**src/rtl/cpu_pkg.sv**
```systemverilog
// Shared CPU-side constants for the dual-core fetch path: default widths,
// the NOP encoding returned on bad fetches, and the core-id values.
package cpu_pkg;
    localparam int unsigned AW_DEF = 32;
    localparam int unsigned DW_DEF = 32;
    localparam logic [31:0] NOP    = 32'b0;
    localparam logic        CORE0  = 1'b0;
    localparam logic        CORE1  = 1'b1;
endpackage

```
**src/rtl/rr_arbiter2.sv**
```systemverilog
// Two-way round-robin arbiter: on a tie the port that did not win last time
// is granted; grant_o is one-hot or zero.
module rr_arbiter2
    import cpu_pkg::*;
(
    input  logic [1:0] elig_i,
    input  logic       last_grant_i,
    output logic [1:0] grant_o
);

    always_comb begin
        grant_o = 2'b00;
        if (elig_i[0] && (!elig_i[1] || last_grant_i == CORE1)) begin
            grant_o[0] = 1'b1;
        end else if (elig_i[1]) begin
            grant_o[1] = 1'b1;
        end
    end

endmodule

```
**src/rtl/imem_fetch_arbiter.sv**
```systemverilog
// Shares one combinational-read instruction memory between two cores' fetch
// stages; one grant per cycle, registered response with a one-cycle valid pulse.
module imem_fetch_arbiter
    import cpu_pkg::*;
#(
    parameter int unsigned DEPTH = 32,
    parameter int unsigned AW    = AW_DEF,
    parameter int unsigned DW    = DW_DEF
) (
    input  logic          clk_i,
    input  logic          rst_i,
    input  logic          c0_req_i,
    input  logic [AW-1:0] c0_addr_i,
    output logic [DW-1:0] c0_instr_o,
    output logic          c0_valid_o,
    output logic          c0_err_o,
    output logic          c0_stall_o,
    input  logic          c1_req_i,
    input  logic [AW-1:0] c1_addr_i,
    output logic [DW-1:0] c1_instr_o,
    output logic          c1_valid_o,
    output logic          c1_err_o,
    output logic          c1_stall_o,
    output logic [AW-1:0] mem_addr_o,
    input  logic [DW-1:0] mem_instr_i
);

    // Full-width limit so high address bits are never ignored by the range check.
    localparam logic [AW-1:0] LIMIT = AW'(DEPTH * 4);

    logic [1:0]    req_w;
    logic [AW-1:0] addr_w [2];
    logic [1:0]    elig_w;
    logic [1:0]    grant_w;
    logic [1:0]    pending_w;
    logic [DW-1:0] instr_w [2];
    logic [1:0]    err_w;
    logic          last_grant_q;
    logic          last_grant_d;

    assign req_w     = {c1_req_i, c0_req_i};
    assign addr_w[0] = c0_addr_i;
    assign addr_w[1] = c1_addr_i;

    // A port answered this cycle is skipped so it cannot win two cycles in a row.
    assign elig_w = rst_i ? 2'b00 : (req_w & ~pending_w);

    rr_arbiter2 u_arb (
        .elig_i       (elig_w),
        .last_grant_i (last_grant_q),
        .grant_o      (grant_w)
    );

    always_comb begin
        mem_addr_o   = '0;
        last_grant_d = last_grant_q;
        if (grant_w[0]) begin
            mem_addr_o   = c0_addr_i;
            last_grant_d = CORE0;
        end else if (grant_w[1]) begin
            mem_addr_o   = c1_addr_i;
            last_grant_d = CORE1;
        end
    end

    always_ff @(posedge clk_i or posedge rst_i) begin
        if (rst_i) begin
            last_grant_q <= CORE1;
        end else begin
            last_grant_q <= last_grant_d;
        end
    end

    for (genvar p = 0; p < 2; p++) begin : g_port
        logic          pending_q;
        logic [DW-1:0] instr_q;
        logic          err_q;
        logic          err_d;

        assign err_d = (addr_w[p][1:0] != 2'b00) || (addr_w[p] >= LIMIT);

        always_ff @(posedge clk_i or posedge rst_i) begin
            if (rst_i) begin
                pending_q <= 1'b0;
                instr_q   <= '0;
                err_q     <= 1'b0;
            end else begin
                pending_q <= grant_w[p];
                if (grant_w[p]) begin
                    err_q   <= err_d;
                    instr_q <= err_d ? DW'(NOP) : mem_instr_i;
                end
            end
        end

        assign pending_w[p] = pending_q;
        assign instr_w[p]   = instr_q;
        assign err_w[p]     = err_q;
    end

    assign c0_valid_o = pending_w[0];
    assign c0_instr_o = instr_w[0];
    assign c0_err_o   = err_w[0];
    assign c0_stall_o = c0_req_i & ~pending_w[0];
    assign c1_valid_o = pending_w[1];
    assign c1_instr_o = instr_w[1];
    assign c1_err_o   = err_w[1];
    assign c1_stall_o = c1_req_i & ~pending_w[1];

endmodule

```
**config.mk**
```make
export PLATFORM = ihp-sg13g2
export DESIGN_NAME = imem_fetch_arbiter
export DESIGN_NICKNAME = d
export VERILOG_FILES = /design/src/rtl/cpu_pkg.sv /design/src/rtl/rr_arbiter2.sv /design/src/rtl/imem_fetch_arbiter.sv
export SDC_FILE = /design/constraint.sdc
export NUM_CORES = 1
export LEC_CHECK = 0
export BUFFER_PORTS_ARGS = -buffer_cell sg13g2_buf_1
export CORE_MARGIN = 22
export CORE_UTILIZATION = 43
export CTS_CLUSTER_SIZE = 4
export DETAILED_ROUTE_END_ITERATION = 8
export GPL_TIMING_DRIVEN = 0
export PLACE_DENSITY = 0.83
export SETUP_SLACK_MARGIN = 0.3
export SYNTH_ARGS = -nofsm -noshare
export SYNTH_HDL_FRONTEND = slang
export SYNTH_SLANG_ARGS = --single-unit
```
**constraint.sdc**
```tcl
create_clock -name clk_i -period 1.9 [get_ports clk_i]
set_clock_uncertainty 0.05 [all_clocks]
set_input_delay 0.095 -clock clk_i [delete_from_list [all_inputs] [get_ports clk_i]]
set_output_delay 0.095 -clock clk_i [all_outputs]
set_load 0.1 [all_outputs]
```
==> results.cfg, run 1 <==
[outcome]
run_status = finished with violations
failed_checks = fanout limit

[timing]
finalHoldWorstSlack_ns = 0.0840
slew_viol_final = 0
hold_viol = 0
rsz0062_at_grt = yes
slew_headroom_pct = 81.5
finalWorstPathRequiredPeriod_ns = 1.60
finalSetupViolCount = 0
fin_setup_tns_ns = 0
min_period_over_period_pct = 84.0
actual_transition_at_the_worst_max_transition_pin_ns = 0.465
drv_fanout = 1
maxClockFrequency_mhz = 627

[power]
power_leakage_nw = 389
power.share.clock_pct = 29.5
power.share.switching_pct = 23.1
total_switching_power_mw = 0.874
share_of_total_power_in_sequential_cells_pct = 52.0
power.share.combinational_pct = 18.5
intPower_mw = 2.91
power_per_unit_of_standard_cell_area_mw_per_mm2 = 367
worst_ir_drop_vdd_mv = 7.73

[critical_path]
worstPathMaxFanout = 8
ff2ff_setup_slack_ns = 0.41
cp_common_cell = sg13g2_buf_4
timing.critical_path.arrival_ns = 1.45
cp-start-kind = flip-flop
crit_required_ns = 1.75
r2r_end = c1_instr_o[14]
worstPathCellList = nand3b_1 > nand3_1 > buf_2 > nand2_2 > buf_4 > buf_4 > o21ai_1 > buf_8
startpoint_to_endpoint_class_of_the_critical_path = flip-flop to output pin
critical-path-max-stage-delay_ns = 0.19
timing.rr.start = c1_valid_o
rr_worst_depth = 11
cp-startpoint = c1_valid_o
crit_end = mem_addr_o[4]
cp_slowest_cell = sg13g2_dfrbpq_2
worst_setup_path_end_kind = output pin

[drt]
metal4_wirelength_um = 1280
metal3WireLength_um = 9900
routed_wire_length_per_instance_um = 30.4
drt_first_iter_violations = 334
final_routed_wirelength_across_all_metal_layers_um = 22700
wl_metal2_um = 11500
route.detailed.drc = 0
routed-via-count = 4398
drt.antenna.violating_nets = 0
via_per_instance_ratio = 5.89
drt_first_pass_iters = 5

[layout]
diodes = 0
flow.area_growth_from_synthesis_pct = 56.3
post_route_cells_drive_above_1_share_pct = 16.3
layout.cells.most_common_list = sg13g2_buf_1 (220), sg13g2_o21ai_1 (128), sg13g2_nand2_1 (86)
design.final.nets = 834
layout_commonest_cell = sg13g2_buf_1
layout.core_utilization_pct = 69.1

[logic_synthesis]
synth_cells = 425
synth_area_per_cell_um2 = 15.5
ys_seq_elements = 69
yosysWarnings = 1
syn-num-nets = 525
seq_area_frac_synth_pct = 51.2
yosysUniqueCellTypes = 22
summed_instance_area_of_the_synthesized_netlist_mm2 = 0.00660

[cts]
clock_tree.buffer_depth = 2
clkTransAtPathRegs_ns = 0.03
clock_sinks = 69
cts_htree_levels = 4
tritoncts = built
clk_root_buffer_cell = sg13g2_buf_4
cts_buffers = 17
clk-insertion-delay-late_ns = 0.33

[place]
place_hpwl_um = 17000
portBuffers = 201
finalWeightedCongestion = 0.645

[floorplan]
tap-cell-count = 0
die-width_um = 168
core_area_mm2 = 0.0149
die_height_um = 168
dieArea_mm2 = 0.0282
initial_standard_cell_utilization_of_the_core_pct = 44.2
io-pin-count = 202
row_count = 32

[global_route]
grt_max_degree = 17
globalRouteTotalUtil_pct = 10.5
first_global_vias = 4412
globalRouteOverflowTotal = 0
grt_first_pass_wirelength_um = 32800
number_of_antenna_violations_at_the_first_check_in_global_routing = 0

[flow_run]
maxCapViolations = 0

[min_path]
worst_hold_path_type = input pin to flip-flop
==> kinds of logic after synthesis <==
family,after synthesis,share of synthesized area (%)
AO/OA/AOI/OAI,130,17.9
buffers and inverters,71,9.92
flip-flops,69,51.2
multiplexers,2,0.577
AND/OR/NAND/NOR,153,20.4
==> per-layer routing <==
| layer | up-vias | part of all wire (%) | track usage [%] |
|---|---|---|---|
| Metal5 | - | 0.11 | 0 |
| Metal4 | 2 | 5.6 | 0.241 |
| Metal3 | 220 | 44 | 16.1 |
| Metal2 | 2051 | 51 | 27.1 |
| Metal1 | 2125 | - | - |
==> worst min-delay path by stage <==
| stage | startpoint | to | depth (start not counted) |
|---|---|---|---|
| floorplan | mem_instr_i[0] | c0_instr_o[0] | 2 |
| global placement | c0_instr_o[21] | c0_instr_o[21] | 2 |
| detailed placement | c0_instr_o[19] | c0_instr_o[19] | 2 |
| CTS | c0_req_i | last_grant_q | 5 |
| global route | c0_req_i | last_grant_q | 5 |
| finish | c0_req_i | last_grant_q | 5 |
==> cell usage after synthesis <==
| master | number | area share (%) |
|---|---|---|
| sg13g2_o21ai_1 | 128 | 18 |
| sg13g2_nand2_1 | 97 | 11 |
| sg13g2_dfrbpq_1 | 69 | 51 |
| sg13g2_inv_1 | 34 | 2.8 |
| sg13g2_nand3_1 | 33 | 4.5 |
| sg13g2_buf_2 | 21 | 2.9 |
| sg13g2_buf_8 | 8 | 2.9 |
| sg13g2_nor4_2 | 8 | 2.6 |
| sg13g2_buf_4 | 4 | 0.88 |
| sg13g2_nor4_1 | 4 | 0.66 |
| sg13g2_buf_1 | 3 | 0.33 |
| sg13g2_a21oi_1 | 2 | 0.27 |
| sg13g2_and4_1 | 2 | 0.44 |
| sg13g2_nand4_1 | 2 | 0.33 |
| sg13g2_nor2b_2 | 2 | 0.38 |
| sg13g2_nor3_1 | 2 | 0.27 |
| sg13g2_and2_1 | 1 | 0.14 |
| sg13g2_inv_4 | 1 | 0.16 |
| sg13g2_mux2_1 | 1 | 0.27 |
| sg13g2_mux2_2 | 1 | 0.30 |
| sg13g2_nand2_2 | 1 | 0.16 |
| sg13g2_nand3b_1 | 1 | 0.19 |
==> power by group through the flow <==
| stage | Sequential [mW] | Clock, mW | Combinational (mW) |
|---|---|---|---|
| global route | 1.97 | 1.20 | 0.735 |
| floorplan | 2.00 | 0 | 0.336 |
| finish | 1.97 | 1.12 | 0.702 |
| global placement | 1.99 | 0 | 0.472 |
| detailed placement | 1.99 | 0 | 0.505 |
| CTS | 1.97 | 1.13 | 0.638 |
==> worst max-delay path: cells and delay by family (launching register included) <==
family	cells	cell delay, ns
AOI/OAI and AO/OA	1	0.18
DFF	1	0.19
buffers and inverters	4	0.48
and+or+nand+nor	3	0.26
==> final cells by class <==
cell class                 instances  area (µm²)
clock buffer                      21         421
sequential                        69        3380
inverter                          35         205
multi-input combinational        285        2610
clock inverter                    11        59.9
timing repair buffer             290        3070
fill                             670        4600
buffer                            36         573
==> through the flow <==
stage | instance area [µm²] | std cells | worst slack (ns) | power, mW
2_1_floorplan | 6640 | 425 | -0.164 | 2.34
3_3_place_gp | 8100 | 626 | -0.197 | 2.46
6_report | 10300 | 747 | 0.304 | 3.79
4_1_cts | 9980 | 742 | 0.302 | 3.74
3_5_place_dp | 8420 | 670 | -0.219 | 2.50
5_1_grt | 10300 | 747 | 0.188 | 3.90
==> registers in the layout, summed over array words and instances (netlist names) <==
| name | count |
|---|---|
| c0_instr_o | 32 |
| c1_instr_o | 32 |
| c0_err_o | 1 |
| c0_valid_o | 1 |
| c1_err_o | 1 |
| c1_valid_o | 1 |
| last_grant_q | 1 |
==> timing repair <==
action / 4_1_cts / 5_1_grt
endpoints found under the setup margin: 32 / 58
setup buffers: 8 / 5
gates resized for setup: 99 / 40
pin swaps: 4 / 8
hold buffers: 32 / 0
endpoints found under the hold margin: 64 / 0
gates cloned: 0 / 0
(Power assumes the default switching activity.)
==> run 2: changes to the inputs <==
--- a/config.mk
+++ b/config.mk
@@ -5,9 +5,10 @@
 export SDC_FILE = /design/constraint.sdc
 export NUM_CORES = 1
 export LEC_CHECK = 0
+export ABC_AREA = 1
 export BUFFER_PORTS_ARGS = -buffer_cell sg13g2_buf_1
 export CORE_MARGIN = 22
-export CORE_UTILIZATION = 43
+export CORE_UTILIZATION = 46
 export CTS_CLUSTER_SIZE = 4
 export DETAILED_ROUTE_END_ITERATION = 8
 export GPL_TIMING_DRIVEN = 0
==> constraint.sdc (replaced) <==
create_clock -name clk_i -period 1.5 [get_ports clk_i]
set_clock_uncertainty 0.05 [all_clocks]
set_input_delay 0.075 -clock clk_i [delete_from_list [all_inputs] [get_ports clk_i]]
set_output_delay 0.075 -clock clk_i [all_outputs]
set_load 0.1 [all_outputs]
==> run 2 against run 1 <==
Net effect: the flow finishes with violations (fanout limit, setup timing); utilization rose by 8.2 points; cell area rose by 11%; sequential share of layout area fell by 3.4 points; register-to-register slack got worse by 0.25 ns; largest cell class unchanged; largest power group unchanged.
==> results.cfg, run 2 <==
[logic_synthesis]
summed_instance_area_of_the_synthesized_netlist_mm2 = 0.00699
ys_seq_elements = 69
most_frequent_cell_after_synthesis = sg13g2_nand2_1
yosysTopAreaCellShare_pct = 48.4
seq_area_frac_synth_pct = 48.4
syn-num-nets = 650
synth_top_flop_cell = sg13g2_dfrbpq_1
synth_cells = 550
synth_top_area_cells = sg13g2_dfrbpq_1 (48%), sg13g2_nand2_1 (16%), sg13g2_nor2_1 (15%), sg13g2_inv_1 (6.4%), sg13g2_a21oi_1 (4.7%)
synth_area_per_cell_um2 = 12.7
yosysUniqueCellTypes = 15
yosysTopAreaCell = sg13g2_dfrbpq_1
synth_top_cells_by_count = sg13g2_nand2_1 (150), sg13g2_nor2_1 (144), sg13g2_inv_1 (82)
yosysWarnings = 1

[global_route]
globalRouteOverflowTotal = 0
grt_max_degree = 17
globalRouteTotalUtil_pct = 11.2
number_of_antenna_violations_at_the_first_check_in_global_routing = 0
first_global_vias = 4831
grt_first_pass_wirelength_um = 35000

[drt]
via_per_instance_ratio = 5.49
drt_first_iter_violations = 323
drt.antenna.violating_nets = 0
metal3WireLength_um = 8510
routed-via-count = 4785
drt_first_pass_iters = 4
route.detailed.drc = 0
final_routed_wirelength_across_all_metal_layers_um = 23500
routed_wire_length_per_instance_um = 27.0
metal4_wirelength_um = 2060
wl_metal2_um = 13000

[critical_path]
timing.critical_path.arrival_ns = 1.52
critical-path-max-stage-delay_ns = 0.20
worstPathMaxFanout = 8
crit_required_ns = 1.37
cp_slowest_cell = sg13g2_dfrbpq_2
worst_setup_path_end_kind = output pin
worstPathCellList = inv_2 > nand3_1 > nand2_2 > buf_8 > nand2_2 > buf_8 > buf_16 > buf_8 > buf_16 > o21ai_1 > buf_8
startpoint_to_endpoint_class_of_the_critical_path = flip-flop to output pin
cp_common_cell = sg13g2_buf_8
cp-start-kind = flip-flop

[outcome]
failed_checks = fanout limit, setup timing
run_status = finished with violations

[floorplan]
die-width_um = 167
core_area_mm2 = 0.0149
io-pin-count = 202
row_count = 32
dieArea_mm2 = 0.0280
die_height_um = 167
tap-cell-count = 0
initial_standard_cell_utilization_of_the_core_pct = 47.0

[timing]
finalWorstPathRequiredPeriod_ns = 1.65
slew_viol_final = 0
fin_setup_tns_ns = -3.45
finalHoldWorstSlack_ns = 0.0293
finalSetupViolCount = 32
maxClockFrequency_mhz = 607
finalWorstSetupSlack_ns = -0.148
actual_transition_at_the_worst_max_transition_pin_ns = 0.456
drv_fanout = 1
rsz0062_at_grt = yes
min_period_over_period_pct = 110
hold_viol = 0
slew_headroom_pct = 81.8

[layout]
layout.cells.non_filler = 872
flow.area_growth_from_synthesis_pct = 64.5
post_route_cells_drive_above_1_share_pct = 19.3
layout.cells.most_common_list = sg13g2_buf_1 (200), sg13g2_nand2_1 (128), sg13g2_nor2_1 (115)
multi_input_comb_area_mm2 = 0.00305
ff_latch_area_mm2 = 0.00338
postLayoutCellArea_mm2 = 0.0115
diodes = 0
design.final.nets = 959
n_fill_cell = 627
layout_commonest_cell = sg13g2_buf_1

[power]
power_leakage_nw = 326
power_per_unit_of_standard_cell_area_mw_per_mm2 = 516
worst_ir_drop_vdd_mv = 23.3

[flow_run]
maxCapViolations = 0

[cts]
clock_sinks = 69
tritoncts = built
clk-insertion-delay-late_ns = 0.33
cts_buffers = 17
clkTransAtPathRegs_ns = 0.03
clock_tree.buffer_depth = 2
cts_htree_levels = 4
clk_root_buffer_cell = sg13g2_buf_4

[place]
placedCellCount = 790
finalWeightedCongestion = 0.583
place_hpwl_um = 17600
detailed_place.area_mm2 = 0.00881
portBuffers = 201
dpl_worst_slack_ns = -0.354

[min_path]
worst_hold_path_type = input pin to flip-flop
[run 2: cell types whose count changed in the layout (fill, tap and decap cells not counted), sizes merged, moves of 9 or more]
| cell | before | now |
|---|---|---|
| inv | 46 | 94 |
| a21oi | 2 | 36 |
| buf | 315 | 306 |
| nor4 | 12 | 0 |
| nor2 | 0 | 145 |
| nand2 | 98 | 151 |
| o21ai | 128 | 32 |
| nand3 | 33 | 1 |
[run 2: area by class of cell]
class | count | area share [%]
Multi-Input combinational cell | 371 | 26.5
Sequential cell | 69 | 29.4
Clock buffer | 21 | 3.66
Buffer | 27 | 5.05
Inverter | 83 | 4.01
Timing Repair Buffer | 290 | 30.8
Clock inverter | 11 | 0.521
[run 2: final timing paths]
kind,startpoint,slack [ns],cells after the start,to
hold / removal,c0_req_i,0.03,6,last_grant_q
min in group asynchronous,rst_i,0.28,4,c1_instr_o[21]
setup / recovery,c1_valid_o,-0.15,11,mem_addr_o[11]
max in group asynchronous,rst_i,0.75,5,c0_instr_o[2]
hold reg to reg,last_grant_q,0.24,1,last_grant_q
setup reg to reg,c1_valid_o,0.16,14,c1_instr_o[31]
[run 2: repair_timing]
| action | CTS | global route |
|---|---|---|
| endpoints found under the hold margin | 64 | 0 |
| setup buffers | 14 | 4 |
| gates resized for setup | 201 | 57 |
| hold buffers | 32 | 0 |
| gates cloned | 0 | 0 |
| endpoints found under the setup margin | 98 | 98 |
| pin swaps | 20 | 20 |
[run 2: routing by layer]
| metal | vias up | track usage [%] | share of wire (%) |
|---|---|---|---|
| Metal1 | 2341 | - | - |
| Metal2 | 2205 | 30.3 | 55 |
| Metal3 | 233 | 14.8 | 36 |
| Metal4 | 6 | 2.09 | 8.8 |
| Metal5 | - | 0 | 0.093 |
[run 2: stage by stage]
| stage | power [mW] | util [%] |
|---|---|---|
| 4_1_cts | 5.87 | 75.2 |
| 3_3_place_gp | 4.13 | 57.3 |
| 6_report | 5.93 | 77.3 |
| 3_5_place_dp | 4.19 | 59.2 |
| 2_1_floorplan | 3.86 | - |
| 5_1_grt | 6.11 | 77.3 |
[run 2: worst max-delay path: cells and delay by family (launching register included)]
kind	cells	cell delay, ns
flops	1	0.20
simple gates	3	0.24
compound gates	1	0.15
buf+inv	7	0.60
[run 2: where the power goes]
part           total (mW)  internal (mW)  switching, mW
sequential           2.77           2.71         0.0603
combinational        1.76          0.537           1.22
clock                1.40          0.855          0.546
[run 2: kinds of logic after synthesis]
group,Yosys count,share of synthesized area [%]
buffers and inverters,110,10.8
and+or+nand+nor,303,32.0
AOI/OAI and AO/OA,68,8.83
DFF,69,48.4
==> run 3: changes to the inputs <==
--- a/config.mk
+++ b/config.mk
@@ -17,3 +17,4 @@
 export SYNTH_ARGS = -nofsm -noshare
 export SYNTH_HDL_FRONTEND = slang
 export SYNTH_SLANG_ARGS = --single-unit
+export TNS_END_PERCENT = 30
==> run 3 against run 2 <==
Net effect: the run still ends with fanout limit, setup timing unresolved; combinational power is 6% higher; via count is 6.3% higher; setup slack worse by 0.19 ns; die area stayed put; sequential power hardly changed; clock power hardly changed; non-clock buffer count is 23 higher; fmax is 10% lower; utilization is 3.0 points higher; register-to-register slack worse by 0.49 ns; critical path depth is 10 higher; cell area is 3.9% higher; critical path type is now flip-flop to flip-flop; critical endpoint is now last_grant_q; largest cell class unchanged.
==> results.cfg, run 3 (synthesis gave the netlist of run 2 again) <==
[cts]
cts_buffers = 17
cts_htree_levels = 4
clk_root_buffer_cell = sg13g2_buf_4
clkTransAtPathRegs_ns = 0.03
clock_sinks = 69
clk-insertion-delay-late_ns = 0.34
tritoncts = built
clock_tree.buffer_depth = 2

[floorplan]
io-pin-count = 202
row_count = 32
die-width_um = 167
initial_standard_cell_utilization_of_the_core_pct = 47.0
die_height_um = 167
dieArea_mm2 = 0.0280
tap-cell-count = 0
core_area_mm2 = 0.0149

[outcome]
failed_checks = fanout limit, setup timing
run_status = finished with violations

[layout]
flow.area_growth_from_synthesis_pct = 70.9
design.final.nets = 982
layout.cells.non_filler = 891
layout_commonest_cell = sg13g2_buf_1
diodes = 0
n_fill_cell = 570
layout.cells.most_common_list = sg13g2_buf_1 (208), sg13g2_nor2_1 (125), sg13g2_nand2_1 (125)
post_route_cells_drive_above_1_share_pct = 19.9
postLayoutCellArea_mm2 = 0.0119

[place]
placedCellCount = 789
finalWeightedCongestion = 0.593
detailed_place.area_mm2 = 0.00879
dpl_worst_slack_ns = -0.360
place_hpwl_um = 17700
portBuffers = 201

[global_route]
globalRouteTotalUtil_pct = 11.5
first_global_vias = 4628
globalRouteOverflowTotal = 0
grt_max_degree = 17
number_of_antenna_violations_at_the_first_check_in_global_routing = 0
grt_first_pass_wirelength_um = 35400

[timing]
slew_headroom_pct = 81.8
finalSetupViolCount = 33
actual_transition_at_the_worst_max_transition_pin_ns = 0.457
drv_fanout = 1
finalHoldWorstSlack_ns = 0.0605
finalWorstSetupSlack_ns = -0.334
rsz0062_at_grt = yes
hold_viol = 0
slew_viol_final = 0
min_period_over_period_pct = 122
finalWorstPathRequiredPeriod_ns = 1.83
maxClockFrequency_mhz = 545

[power]
power_leakage_nw = 315
worst_ir_drop_vdd_mv = 6.29
power_per_unit_of_standard_cell_area_mw_per_mm2 = 504
finalPower_mw = 6.02

[critical_path]
worstPathMaxFanout = 2
startpoint_to_endpoint_class_of_the_critical_path = flip-flop to flip-flop
cp_slowest_cell = sg13g2_dfrbpq_2
worst_setup_path_end_kind = flip-flop
cp-start-kind = flip-flop
worstPathCellList = nor3_2 > buf_1 > buf_2 > buf_2 > buf_2 > buf_2 > buf_2 > buf_2 > buf_2 > buf_2 > buf_2 > buf_2 > buf_1 > buf_1 > buf_1 > buf_1 > buf_1 > buf_2 > buf_2 > nor2_2 > a21oi_2
critical-path-max-stage-delay_ns = 0.19
crit_required_ns = 1.67
timing.critical_path.arrival_ns = 2.00
cp_common_cell = sg13g2_buf_2

[drt]
drt_first_iter_violations = 418
drt_first_pass_iters = 5
routed-via-count = 5087
route.detailed.drc = 0
routed_wire_length_per_instance_um = 28.6
drt.antenna.violating_nets = 0
final_routed_wirelength_across_all_metal_layers_um = 25500
via_per_instance_ratio = 5.71

[min_path]
worst_hold_path_type = input pin to flip-flop

[flow_run]
maxCapViolations = 0
[run 3: changes by cell type in the layout (fill, tap and decap cells not counted), sizes merged]
cell and change:
buf +19
[run 3: area by class of cell]
class	instances	area [µm²]	area share, %
repair buffers	313	3890	32.5
flip-flops and latches	69	3380	28.3
multi-input cells	371	3050	25.5
plain buffers	27	686	5.74
inverters	83	484	4.06
clock buffers	17	392	3.28
clock inverters	11	59.9	0.501
[run 3: path summary, 6_finish.rpt]
path | startpoint | end | slack [ns] | cells after the start
max | c0_valid_o | last_grant_q | -0.33 | 21
min | c1_addr_i[16] | c1_err_o | 0.06 | 7
max reg2reg | c0_valid_o | last_grant_q | -0.33 | 21
min reg2reg | c0_instr_o[31] | c0_instr_o[31] | 0.24 | 2
max in group asynchronous | rst_i | c0_instr_o[12] | 0.65 | 5
min in group asynchronous | rst_i | c1_instr_o[21] | 0.13 | 3
[run 3: routing by layer]
layer,track usage [%],routed length (µm),vias up
Metal5,0,38,-
Metal4,0.612,2380,5
Metal3,14.5,8890,355
Metal2,33.4,14200,2349
Metal1,-,-,2378
[run 3: report_power, final]
group / switching, mW / internal (mW) / total (mW)
Clock: 0.552 / 0.826 / 1.38
Combinational: 1.26 / 0.609 / 1.87
Sequential: 0.0656 / 2.71 / 2.78
Total: 1.88 / 4.14 / 6.02
[run 3: repair_timing]
item / CTS / global route
endpoints found under the hold margin: 64 / 0
setup buffers: 28 / 14
hold buffers: 32 / 0
gates cloned: 0 / 0
pin swaps: 12 / 24
setup endpoints to repair: 98 / 99
gates resized for setup: 160 / 129
[run 3: critical path: cells and delay by family (launching register included)]
kind	cells	cell delay [ns]
buffers and inverters	18	1.26
flip-flops	1	0.19
AND/OR/NAND/NOR	2	0.15
AO/OA/AOI/OAI	1	0.05
[run 3: through the flow]
stage / TNS [ns] / utilization (%)
floorplan: -11.46 / -
global placement: 0 / 57.3
detailed placement: -10.16 / 59.2
CTS: -3.06 / 73.5
global route: -8.67 / 80.3
finish: -5.87 / 80.3
